===== src/rtl/sync_dualram_pkg.sv =====
// Shared types and helpers for the sync_dualram_clr storage primitive.
// Optional parity storage is enabled with the SYNC_DUALRAM_PARITY_EN macro.
package sync_dualram_pkg;

  // Clear-engine FSM states
  typedef enum logic {
    CLEAR = 1'b0,
    READY = 1'b1
  } state_t;

  // Source of the registered read word presented on rd_data
  typedef enum logic [1:0] {
    SRC_ZERO = 2'd0,
    SRC_CORE = 2'd1,
    SRC_BYP  = 2'd2,
    SRC_INIT = 2'd3
  } rd_src_t;

  localparam int DEF_DATA_WIDTH = 8;
  localparam int DEF_ADDR_WIDTH = 4;
  localparam int DEF_DEPTH      = 16;

  // Even parity: XOR-reduce of the word (callers zero-extend to 64 bits)
  function automatic logic even_parity(input logic [63:0] word);
    return ^word;
  endfunction

endpackage


===== src/rtl/dualram_core.sv =====
// Bare storage array: one write port, one registered read port, no reset,
// no control. The read register only updates when re is high.
module dualram_core #(
  parameter int DATA_WIDTH = 8,
  parameter int ADDR_WIDTH = 4,
  parameter int DEPTH      = 16
) (
  input  logic                  clk,
  input  logic                  we,
  input  logic [ADDR_WIDTH-1:0] waddr,
  input  logic [DATA_WIDTH-1:0] wdata,
  input  logic                  re,
  input  logic [ADDR_WIDTH-1:0] raddr,
  output logic [DATA_WIDTH-1:0] rdata
);

  logic [DATA_WIDTH-1:0] mem [DEPTH];

  // Write stage: store the word on the rising edge
  always_ff @(posedge clk) begin
    if (we) begin
      mem[waddr] <= wdata;
    end
  end

  // Read stage: registered read, holds when re is low
  always_ff @(posedge clk) begin
    if (re) begin
      rdata <= mem[raddr];
    end
  end

endmodule


===== src/rtl/sync_dualram_clr.sv =====
// Synchronous simple dual-port RAM with a clear engine, write-first bypass,
// registered read with valid flag and out-of-range address detection.
// Define SYNC_DUALRAM_PARITY_EN to store an even-parity bit per word and
// expose rd_perr.
module sync_dualram_clr
  import sync_dualram_pkg::*;
#(
  parameter int                    DATA_WIDTH = DEF_DATA_WIDTH,
  parameter int                    ADDR_WIDTH = DEF_ADDR_WIDTH,
  parameter int                    DEPTH      = DEF_DEPTH,
  parameter logic [DATA_WIDTH-1:0] INIT_VALUE = '0
) (
  input  logic                  clk,
  input  logic                  rst,
  input  logic                  clr_req,
  input  logic                  wr_enb,
  input  logic [ADDR_WIDTH-1:0] wr_addr,
  input  logic [DATA_WIDTH-1:0] wr_data,
  input  logic                  rd_enb,
  input  logic [ADDR_WIDTH-1:0] rd_addr,
  output logic [DATA_WIDTH-1:0] rd_data,
  output logic                  rd_valid,
  output logic                  busy,
  output logic                  addr_err
`ifdef SYNC_DUALRAM_PARITY_EN
  ,
  output logic                  rd_perr
`endif
);

`ifdef SYNC_DUALRAM_PARITY_EN
  localparam int WORD_W = DATA_WIDTH + 1;
`else
  localparam int WORD_W = DATA_WIDTH;
`endif

  localparam logic [ADDR_WIDTH:0]   DEPTH_V   = (ADDR_WIDTH+1)'(DEPTH);
  localparam logic [ADDR_WIDTH-1:0] LAST_ADDR = ADDR_WIDTH'(DEPTH - 1);

  state_t                state_q, state_d;
  logic [ADDR_WIDTH-1:0] clr_addr_q, clr_addr_d;

  logic                  ready_p0;
  logic                  wr_in_p0;
  logic                  rd_in_p0;
  logic                  wr_ok_p0;
  logic                  rd_acc_p0;
  logic                  byp_p0;
  logic                  err_p0;
  logic                  core_we_p0;
  logic                  core_re_p0;
  logic [ADDR_WIDTH-1:0] core_waddr_p0;
  logic [DATA_WIDTH-1:0] wdata_sel_p0;
  logic [WORD_W-1:0]     core_wdata_p0;

  logic [WORD_W-1:0]     core_rdata_p1;
  logic [DATA_WIDTH-1:0] byp_data_p1;
  rd_src_t               src_p1;
  logic                  vld_p1;
  logic                  err_p1;

  // FSM state register and clear address counter
  always_ff @(posedge clk or negedge rst) begin
    if (!rst) begin
      state_q    <= CLEAR;
      clr_addr_q <= '0;
    end else begin
      state_q    <= state_d;
      clr_addr_q <= clr_addr_d;
    end
  end

  // Next state: sweep every word once, then wait for a clear request
  always_comb begin
    state_d    = state_q;
    clr_addr_d = clr_addr_q;
    case (state_q)
      CLEAR: begin
        if (clr_addr_q == LAST_ADDR) begin
          state_d    = READY;
          clr_addr_d = '0;
        end else begin
          clr_addr_d = clr_addr_q + 1'b1;
        end
      end
      READY: begin
        if (clr_req) begin
          state_d    = CLEAR;
          clr_addr_d = '0;
        end
      end
      default: begin
        state_d    = CLEAR;
        clr_addr_d = '0;
      end
    endcase
  end

  assign busy = (state_q == CLEAR);

  // Stage p0: access qualification, range checks, bypass detect, write mux
  always_comb begin
    ready_p0      = (state_q == READY);
    wr_in_p0      = ({1'b0, wr_addr} < DEPTH_V);
    rd_in_p0      = ({1'b0, rd_addr} < DEPTH_V);
    wr_ok_p0      = ready_p0 && wr_enb && wr_in_p0;
    rd_acc_p0     = ready_p0 && rd_enb;
    byp_p0        = wr_ok_p0 && rd_acc_p0 && rd_in_p0 && (wr_addr == rd_addr);
    err_p0        = ready_p0 && ((wr_enb && !wr_in_p0) || (rd_enb && !rd_in_p0));
    core_we_p0    = busy || wr_ok_p0;
    core_re_p0    = rd_acc_p0 && rd_in_p0 && !byp_p0;
    core_waddr_p0 = busy ? clr_addr_q : wr_addr;
    wdata_sel_p0  = busy ? INIT_VALUE : wr_data;
`ifdef SYNC_DUALRAM_PARITY_EN
    core_wdata_p0 = {even_parity(64'(wdata_sel_p0)), wdata_sel_p0};
`else
    core_wdata_p0 = wdata_sel_p0;
`endif
  end

  dualram_core #(
    .DATA_WIDTH (WORD_W),
    .ADDR_WIDTH (ADDR_WIDTH),
    .DEPTH      (DEPTH)
  ) u_core (
    .clk   (clk),
    .we    (core_we_p0),
    .waddr (core_waddr_p0),
    .wdata (core_wdata_p0),
    .re    (core_re_p0),
    .raddr (rd_addr),
    .rdata (core_rdata_p1)
  );

  // Stage p1 control: valid, error pulse and read-word source selection
  always_ff @(posedge clk or negedge rst) begin
    if (!rst) begin
      vld_p1 <= 1'b0;
      err_p1 <= 1'b0;
      src_p1 <= SRC_ZERO;
    end else begin
      vld_p1 <= rd_acc_p0;
      err_p1 <= err_p0;
      if (rd_acc_p0) begin
        if (byp_p0) begin
          src_p1 <= SRC_BYP;
        end else if (rd_in_p0) begin
          src_p1 <= SRC_CORE;
        end else begin
          src_p1 <= SRC_INIT;
        end
      end
    end
  end

  // Stage p1 data: bypass word captured on a same-address collision
  always_ff @(posedge clk) begin
    if (byp_p0) begin
      byp_data_p1 <= wr_data;
    end
  end

  // Output select: reset shows zero, otherwise the word chosen at read time
  always_comb begin
    rd_data = '0;
    case (src_p1)
      SRC_CORE: rd_data = core_rdata_p1[DATA_WIDTH-1:0];
      SRC_BYP:  rd_data = byp_data_p1;
      SRC_INIT: rd_data = INIT_VALUE;
      default:  rd_data = '0;
    endcase
  end

`ifdef SYNC_DUALRAM_PARITY_EN
  // Parity check applies only to words that actually came from storage
  always_comb begin
    rd_perr = 1'b0;
    if (src_p1 == SRC_CORE) begin
      rd_perr = core_rdata_p1[DATA_WIDTH] ^
                even_parity(64'(core_rdata_p1[DATA_WIDTH-1:0]));
    end
  end
`endif

  assign rd_valid = vld_p1;
  assign addr_err = err_p1;

endmodule


===== config.mk =====
export PLATFORM = asap7
export DESIGN_NAME = sync_dualram_clr
export DESIGN_NICKNAME = d
export VERILOG_FILES = /design/src/rtl/sync_dualram_pkg.sv /design/src/rtl/dualram_core.sv /design/src/rtl/sync_dualram_clr.sv
export SDC_FILE = /design/constraint.sdc
export NUM_CORES = 1
export LEC_CHECK = 0
export BUFFER_PORTS_ARGS = -buffer_cell BUFx2_ASAP7_75t_R
export CORE_MARGIN = 0.5
export CORE_UTILIZATION = 56
export CORNER = BC
export CTS_BUF_LIST = BUFx4_ASAP7_75t_R BUFx8_ASAP7_75t_R BUFx16f_ASAP7_75t_R
export DETAILED_ROUTE_END_ITERATION = 8
export GPL_ROUTABILITY_DRIVEN = 0
export PLACE_DENSITY_LB_ADDON = 0.1
export SYNTH_ARGS = -nofsm -noshare
export SYNTH_HDL_FRONTEND = slang
export SYNTH_SLANG_ARGS = --single-unit

===== constraint.sdc =====
# times in ps, capacitances in fF
create_clock -name clk -period 200 [get_ports clk]
set_input_delay 20 -clock clk [delete_from_list [all_inputs] [get_ports clk]]
set_output_delay 20 -clock clk [all_outputs]
set_load 5 [all_outputs]

==> key figures, run 1 <==
Hold path
  – WHS Endpoint: src_p1[0]
  – Worst Hold Depth: 5
  – Worst Hold Class: in2reg
  – HP Start: wr_addr[3]

Run status
  – Outcome: complete, but fails checks
  – Failing checks: setup timing

Placed design
  – Buffers on Ports: 30
  – Hpwl dp: about 1400 um
  – Dpl cells: 898

Floorplan
  – Core footprint: roughly 190 um2
  – Ports: 32
  – Horiz. Die Dim: roughly 15 um
  – Cell Rows: just over 50
  – DIE AREA: 222 um2
  – Starting Density: 0.568
  – Die Y: between 10 and 15 um

Detailed routing
  – ANT nets after route: 0
  – DR DRC count: 0
  – Drt total wl: roughly 2300 um
  – Vias: between 7,000 and 8,000
  – Via-to-Cell Ratio: 7.38
  – DR WL/cell: between 2 and 2.5 um
  – DR pass1 iterations: 4
  – Iteration-0 DRC Markers: ~130

Setup path
  – CP max stage cell: DFFASRHQNx1
  – Worst R2R Path Depth: 7
  – Reg2Reg Setup Slack: -5 ps
  – Critical Path RT: approximately 180 ps
  – Worst R2R End: u_core.mem[10][4]
  – Critical Path End Type: primary output
  – Crit start category: flop
  – WP buf/inv: 1
  – Reg2Reg Launch Point: ready_p0
  – Crit path max fanout: 8
  – Crit Path Category: reg2out
  – Worst path top cell family by delay: flip-flops
  – Critical Path AT: between 150 and 200 ps
  – Worst path cell trace: NAND2x2, OAI22x1, BUFx3
  – CP peak stage delay: 53 ps

STA
  – Fin Hold WS: 4.08 ps
  – Worst Slack Setup Final: -15.2 ps
  – Final worst path period need: 215 ps
  – Final setup fails: 37
  – Worst-margin pin slew: roughly 80 ps
  – Fmax: between 4 and 5 GHz
  – Clk_skew: about 5.9 ps
  – RSZ-0062 raised after global routing: true
  – Final slew viol count: 0
  – Hold Fails Final Rpt: 0
  – Slew HR: 0.749
  – Fin crit share: 1.08

Cells and area
  – Final core utilization: 0.654
  – Final std cells w/o fill: around 990
  – Most frequent cells in the layout: DFFHQNx1, OA21x2, NAND2x1
  – Number of diodes: 0
  – Commonest non-fill, non-tap cell in the layout: DFFHQNx1
  – Share of cells above drive strength 1: 0.475
  – Area added between synthesis and finish: 15.0%
  – NumNets Final: about 900

Pwr
  – Net switching power: about 2.3 mW
  – Sequential power share: 0.373
  – VDD IR-drop max: around 0.015 V
  – Combinational share of power: 0.409
  – Clock share of power: 0.218
  – P_leak: about 82 nW
  – Sw Share: 0.310
  – Final Power: between 7 and 8 mW
  – Int Power: 5.20 mW
  – Power Density: around 60,000 mW/mm2

GRT
  – Pin count of the biggest net entering global routing: between 40 and 50
  – First-pass GRT wire length: about 3400 um
  – GRT Overall Usage: 0.120
  – Vias in the first global route: around 6,500
  – GRT overflow: 0

Synthesis
  – Post-Syn Area: between 100 and 150 um2
  – Sequential-to-total area share from yosys stat: 0.416
  – Share of flip-flops with an asynchronous set or reset: 0.0526
  – #FFs+latches synth: roughly 150
  – Main synth FF type: DFFHQNx1
  – Mapped Cells: roughly 800
  – YS warnings: 1
  – Distinct cell type count after synthesis: 31
  – Avg Synthesized Cell Area: 0.136 um2

Clock tree
  – CTS root buf: BUFx4
  – Clk pin slew, worst setup/hold paths: 11 ps
  – CTS Sinks: 152
  – CTS H-tree lvls: 4
  – CTS tree: built
  – Clock Path Buffers: 2
  – Worst-Skew Late Latency: approximately 79 ps
  – Total CTS buffers: 17

Flow run
  – # Max-Cap Violations: 0
-- through the flow --
| stage | setup WS [ps] | area, um2 | setup TNS, ps |
|---|---|---|---|
| 2_1_floorplan | -18.6 | 112 | -855 |
| 3_3_place_gp | 4.32 | 110 | 0 |
| 3_5_place_dp | 0.180 | 110 | 0 |
| 4_1_cts | -15.7 | 123 | -128 |
| 5_1_grt | -20.5 | 124 | -265 |
| 6_report | -15.2 | 124 | -178 |
-- worst reg2reg max path, stage by stage, from the launching register on --
cell and delay (ps):
DFFASRHQNx1 51, INVx2 17, BUFx3 18, OA33x2 33, AO21x1 22, BUFx6f 18, NAND2x1 19, OA21x2 16
-- worst max path at each step --
stage              start          endpoint  slack [ps]  cells after the start
2_1_floorplan   ready_p0  u_core.mem[1][5]         -19                      8
3_3_place_gp    ready_p0  u_core.mem[9][3]           4                      5
3_5_place_dp    ready_p0   u_core.rdata[3]         0.2                      7
4_1_cts        src_p1[0]        rd_data[3]         -16                      3
5_1_grt        src_p1[0]        rd_data[1]         -21                      3
6_report       src_p1[0]        rd_data[2]         -15                      3
-- flip-flops by register name, indices dropped and copies added (netlist names) --
signal / count
clr_addr_q: 4
u_core.mem: 128
byp_data_p1: 8
ready_p0: 1
rd_valid: 1
src_p1: 2
u_core.rdata: 8
-- layer usage --
| metal | global-route usage | vias up | routed length [um] |
|---|---|---|---|
| M1 | - | 2847 | - |
| M2 | 0.294 | 4059 | 942 |
| M3 | 0.233 | 395 | 1120 |
| M4 | 0.0265 | 32 | 175 |
| M5 | 0.0326 | 0 | 45 |
| M6 | 0 | 0 | 0 |
| M7 | 0 | - | 0 |
-- cells by family (layout without fill, tap and decap cells) --
kind of cell,after synthesis,after routing,share of synthesized area
AOI/OAI and AO/OA,272,276,0.274
and+or+nand+nor,267,267,0.217
DFF,152,152,0.416
buffers and inverters,101,185,0.0876
xor gates and xnor gates,3,3,0.00472
other,2,9,0.000808
-- synth_stat cells, types with 4 or more instances --
cell / instances / area, um2
BUFx6f: 32 / 4.67
AO21x1: 64 / 5.60
DFFASRHQNx1: 8 / 3.03
OR4x1: 6 / 0.612
OAI22x1: 8 / 1.17
OAI21x1: 4 / 0.467
OA21x2: 133 / 13.6
AO22x2: 6 / 0.875
BUFx2: 22 / 1.60
AOI22x1: 19 / 2.77
OA31x2: 7 / 1.53
NAND2x1: 153 / 13.4
AND3x1: 15 / 1.31
AOI21x1: 8 / 0.933
OR2x2: 11 / 0.962
OA211x2: 21 / 2.45
NOR2x1: 10 / 0.875
INVx1: 28 / 1.22
AND2x2: 56 / 4.90
OR3x1: 15 / 1.31
DFFHQNx1: 144 / 42.0
BUFx3: 14 / 1.22
-- layout make-up --
class	instances	area, um2
inverter	30	1.34
clock buffer	27	7.64
fill	904	65.9
timing repair buffer	124	10.8
multi-input combinational	546	55.7
tap	102	2.97
tie	9	0.394
clock inverter	4	0.569
sequential	152	45.0
-- power groups by stage --
stage          Sequential, mW  Combinational (mW)  Clock (mW)
2_1_floorplan            2.78                2.88           0
3_3_place_gp             2.83                2.86           0
3_5_place_dp             2.84                2.89           0
4_1_cts                  2.81                2.97        1.65
5_1_grt                  2.84                3.19        1.69
6_report                 2.81                3.08        1.64
-- timing repair --
action                                  CTS  global route
cloned                                    0             4
pin swaps                                 1            12
endpoints found under the hold margin   156             0
setup buffers                             1             9
resized for setup                        10            12
hold buffers                             51             0
endpoints found under the setup margin    8            42
No activity file was read; power rests on OpenSTA's default activity.
==> inputs of run 2 (changes only) <==
--- a/config.mk
+++ b/config.mk
@@ -6,10 +6,12 @@
 export NUM_CORES = 1
 export LEC_CHECK = 0
 export BUFFER_PORTS_ARGS = -buffer_cell BUFx2_ASAP7_75t_R
+export CELL_PAD_IN_SITES_DETAIL_PLACEMENT = 0
+export CELL_PAD_IN_SITES_GLOBAL_PLACEMENT = 1
 export CORE_MARGIN = 0.5
-export CORE_UTILIZATION = 56
+export CORE_UTILIZATION = 46
 export CORNER = BC
-export CTS_BUF_LIST = BUFx4_ASAP7_75t_R BUFx8_ASAP7_75t_R BUFx16f_ASAP7_75t_R
+export CTS_BUF_LIST = BUFx2_ASAP7_75t_R BUFx4_ASAP7_75t_R BUFx8_ASAP7_75t_R
 export DETAILED_ROUTE_END_ITERATION = 8
 export GPL_ROUTABILITY_DRIVEN = 0
 export PLACE_DENSITY_LB_ADDON = 0.1
==> run 2 against run 1 <==
  * The flow now finishes without violations
  * Largest cell class unchanged
  * Count of clock-buffer cells in the layout down 8
  * Fmax rose by 8.1%
  * Via count fell by 3.8%
  * Clock skew decreased by 1.4 ps
  * Clock power fell by 45%
  * Largest power group unchanged
  * First-iteration DRC count grew 6.9%
  * Design area shrank 5.1%
  * Final cell count decreased by 2.1%
  * Sequential share of layout area is 1.9 points higher
==> key figures, run 2 (same netlist as run 1, synthesis figures left out) <==
Run status
  – Outcome: finished, final reports clean

Cells and area
  – Final core utilization: 0.511 (-0.143)
  – Most frequent cells in the layout: DFFHQNx1, OA21x2, NAND2x1
  – Max reg flops: 128 (unchanged)
  – Area of the multi-input gates: 55.0 um2 (-1.2%)
  – Sequential cell area: 45.0 um2 (unchanged)
  – Fillers: 1,140 (+26%)
  – Commonest non-fill, non-tap cell in the layout: DFFHQNx1
  – Top reg by flops: u_core.mem
  – Largest registers: u_core.mem: 128 flops, byp_data_p1: 8 flops, u_core.rdata: 8 flops
  – Area added between synthesis and finish: 9.15%
  – Share of cells above drive strength 1: 0.452 (-0.0235)
  – Number of diodes: 0 (unchanged)
  – NumNets Final: 871 (-3.3%)

GRT
  – Global routing usage on M2: 0.255 (-0.0392)
  – GRT Overall Usage: 0.103 (-0.0166)
  – GRT overflow: 0 (unchanged)
  – GRT Max-Usage Layer: M2
  – M4 usage: 0.0292 (+0.00278)
  – Pin count of the biggest net entering global routing: 33 (-20%)
  – GRT M3 Usage: 0.206 (-0.0271)
  – Vias in the first global route: 6,442 (-1.0%)
  – First-pass GRT wire length: 3420 um (+1.3%)

Clock tree
  – Total CTS buffers: 17 (unchanged)
  – CTS H-tree lvls: 4 (unchanged)
  – CTS tree: built
  – CTS Sinks: 152 (unchanged)
  – CTS root buf: BUFx4
  – Worst-Skew Late Latency: 59 ps (-20 ps)
  – Clock Path Buffers: 2 (unchanged)
  – Clk pin slew, worst setup/hold paths: 14 ps (+4 ps)

Setup path
  – WP buf/inv: 1 (unchanged)
  – Critical Path RT: 249 ps (+69 ps)
  – Crit path max fanout: 16 (+8)
  – Critical Path AT: 249 ps (+53 ps)
  – Crit start category: flop
  – Reg2Reg Setup Slack: 0.9 ps (+5 ps)
  – Reg2Reg Launch Point: ready_p0
  – CP max stage cell: DFFASRHQNx1
  – CP peak stage delay: 52 ps (about the same)
  – Crit Path Category: reg2reg
  – WP depth: 5 (+2)
  – Critical Path End Type: flop
  – Worst path cell trace: BUFx3, OR4x1, AO22x2, NAND2x1, OA21x2
  – Worst R2R Path Depth: 5 (-2)
  – Worst path top cell family by delay: compound AO/OA/AOI/OAI gates
  – Worst R2R End: u_core.mem[13][3]

Placed design
  – Hpwl dp: 1500 um (+4.0%)
  – Buffers on Ports: 30 (unchanged)

Detailed routing
  – DR DRC count: 0 (unchanged)
  – ANT nets after route: 0 (unchanged)
  – Via-to-Cell Ratio: 7.25 (-1.7%)
  – DRT M2 WL: 956 um (+1.5%)
  – Iteration-0 DRC Markers: 140 (+6.9%)
  – Vias: 7,058 (-3.8%)
  – DR WL/cell: 2.26 um (-1.4%)
  – Drt total wl: 2200 um (-3.5%)
  – M4 wire len: 165 um (-5.7%)
  – Routed length on M3: 1070 um (-4.7%)
  – DR pass1 iterations: 4 (unchanged)

Floorplan
  – Cell Rows: 56 (+9.8%)
  – DIE AREA: 267 um2 (+20%)
  – Ports: 32 (unchanged)
  – Horiz. Die Dim: 16.3 um (+9.6%)
  – Starting Density: 0.468 (-0.100)
  – Core footprint: 231 um2 (+21%)
  – Die Y: 16.3 um (+9.6%)

STA
  – Worst-margin pin slew: 69.3 ps (-11.0 ps)
  – Slew HR: 0.783 (+0.0343)
  – Final slew viol count: 0 (unchanged)
  – Fmax: 5.02 GHz (+8.1%)
  – Hold Fails Final Rpt: 0 (unchanged)
  – Final worst path period need: 199 ps (-16.1 ps)
  – Fin crit share: 0.996 (-0.0805)
  – Final setup fails: 0 (-100%)
  – Clk_skew: 4.46 ps (-1.41 ps)
  – RSZ-0062 raised after global routing: true

Pwr
  – Power Density: 56,500 mW/mm2 (-6.7%)
  – Final Power: 6.67 mW (-11%)
  – VDD IR-drop max: 0.0138 V (-10%)
  – P_leak: 74.8 nW (-8.8%)

Hold path
  – HP Start: rd_addr[3]
  – Worst Hold Depth: 3 (-2)
  – Worst Hold Class: in2reg
  – WHS Endpoint: u_core.rdata[5]

Flow run
  – # Max-Cap Violations: 0 (unchanged)
## run 2: cell count changes in the layout (fill, tap and decap cells not counted), sizes merged
| cell | before | now |
|---|---|---|
| BUF | 151 | 117 |
| INV | 33 | 40 |
| AO22 | 10 | 6 |
## run 2: worst max path at each step
stage                        end  slack, ps  startpoint
5_1_grt        u_core.mem[13][2]         -4    ready_p0
3_5_place_dp   u_core.mem[13][2]       -0.3    ready_p0
2_1_floorplan   u_core.mem[1][5]        -19    ready_p0
6_report       u_core.mem[13][3]        0.9    ready_p0
3_3_place_gp    u_core.mem[9][6]          3    ready_p0
4_1_cts               rd_data[4]        0.2   src_p1[0]
## run 2: where the power goes
| group | total [mW] | internal [mW] | switching, mW | leakage, nW |
|---|---|---|---|---|
| Clock | 0.900 | 0.451 | 0.449 | 3.48 |
| Combinational | 2.98 | 1.71 | 1.27 | 48.7 |
| Sequential | 2.79 | 2.31 | 0.485 | 22.6 |
| Total | 6.67 | 4.47 | 2.20 | 74.8 |
## run 2: layout make-up
cell class / count / area share
Clock buffer: 19 / 0.0275
Tap cell: 112 / 0.0277
Timing Repair Buffer: 98 / 0.0737
Multi-Input combinational cell: 542 / 0.466
Clock inverter: 11 / 0.00950
Inverter: 30 / 0.0114
Sequential cell: 152 / 0.381
Tie cell: 9 / 0.00333
## run 2: repair_timing
item                                    in CTS  in global routing
endpoints found under the hold margin       23                  0
endpoints found under the setup margin       8                 48
hold buffers                                33                  0
pin swaps                                    1                  3
setup buffers                                1                  1
gates resized for setup                      3                 12
## run 2: tightest hold or removal path: cells and delay by family
family          cells  cell delay, ps
simple gates        1              16
buf+inv             1              18
compound gates      1              16
## run 2: per-layer routing
layer | vias up | part of all wire
M1 | 2773 | -
M2 | 3967 | 0.43
M3 | 303 | 0.48
M4 | 15 | 0.075
M5 | 0 | 0.0059
M6 | 0 | 0
M7 | - | 0
## run 2: stage by stage
step | cell area [um2] | worst slack [ps] | hold WS, ps | setup TNS, ps | cells
after floorplan | 112 | -18.6 | 3.10 | -855 | 804
after global placement | 111 | 3.17 | 25.0 | 0 | 908
after detailed placement | 111 | -0.259 | 24.9 | -0.451 | 908
after CTS | 118 | 0.155 | 0.626 | 0 | 972
after global routing | 118 | -3.61 | 0.493 | -47.8 | 973
final | 118 | 0.868 | 3.72 | 0 | 973
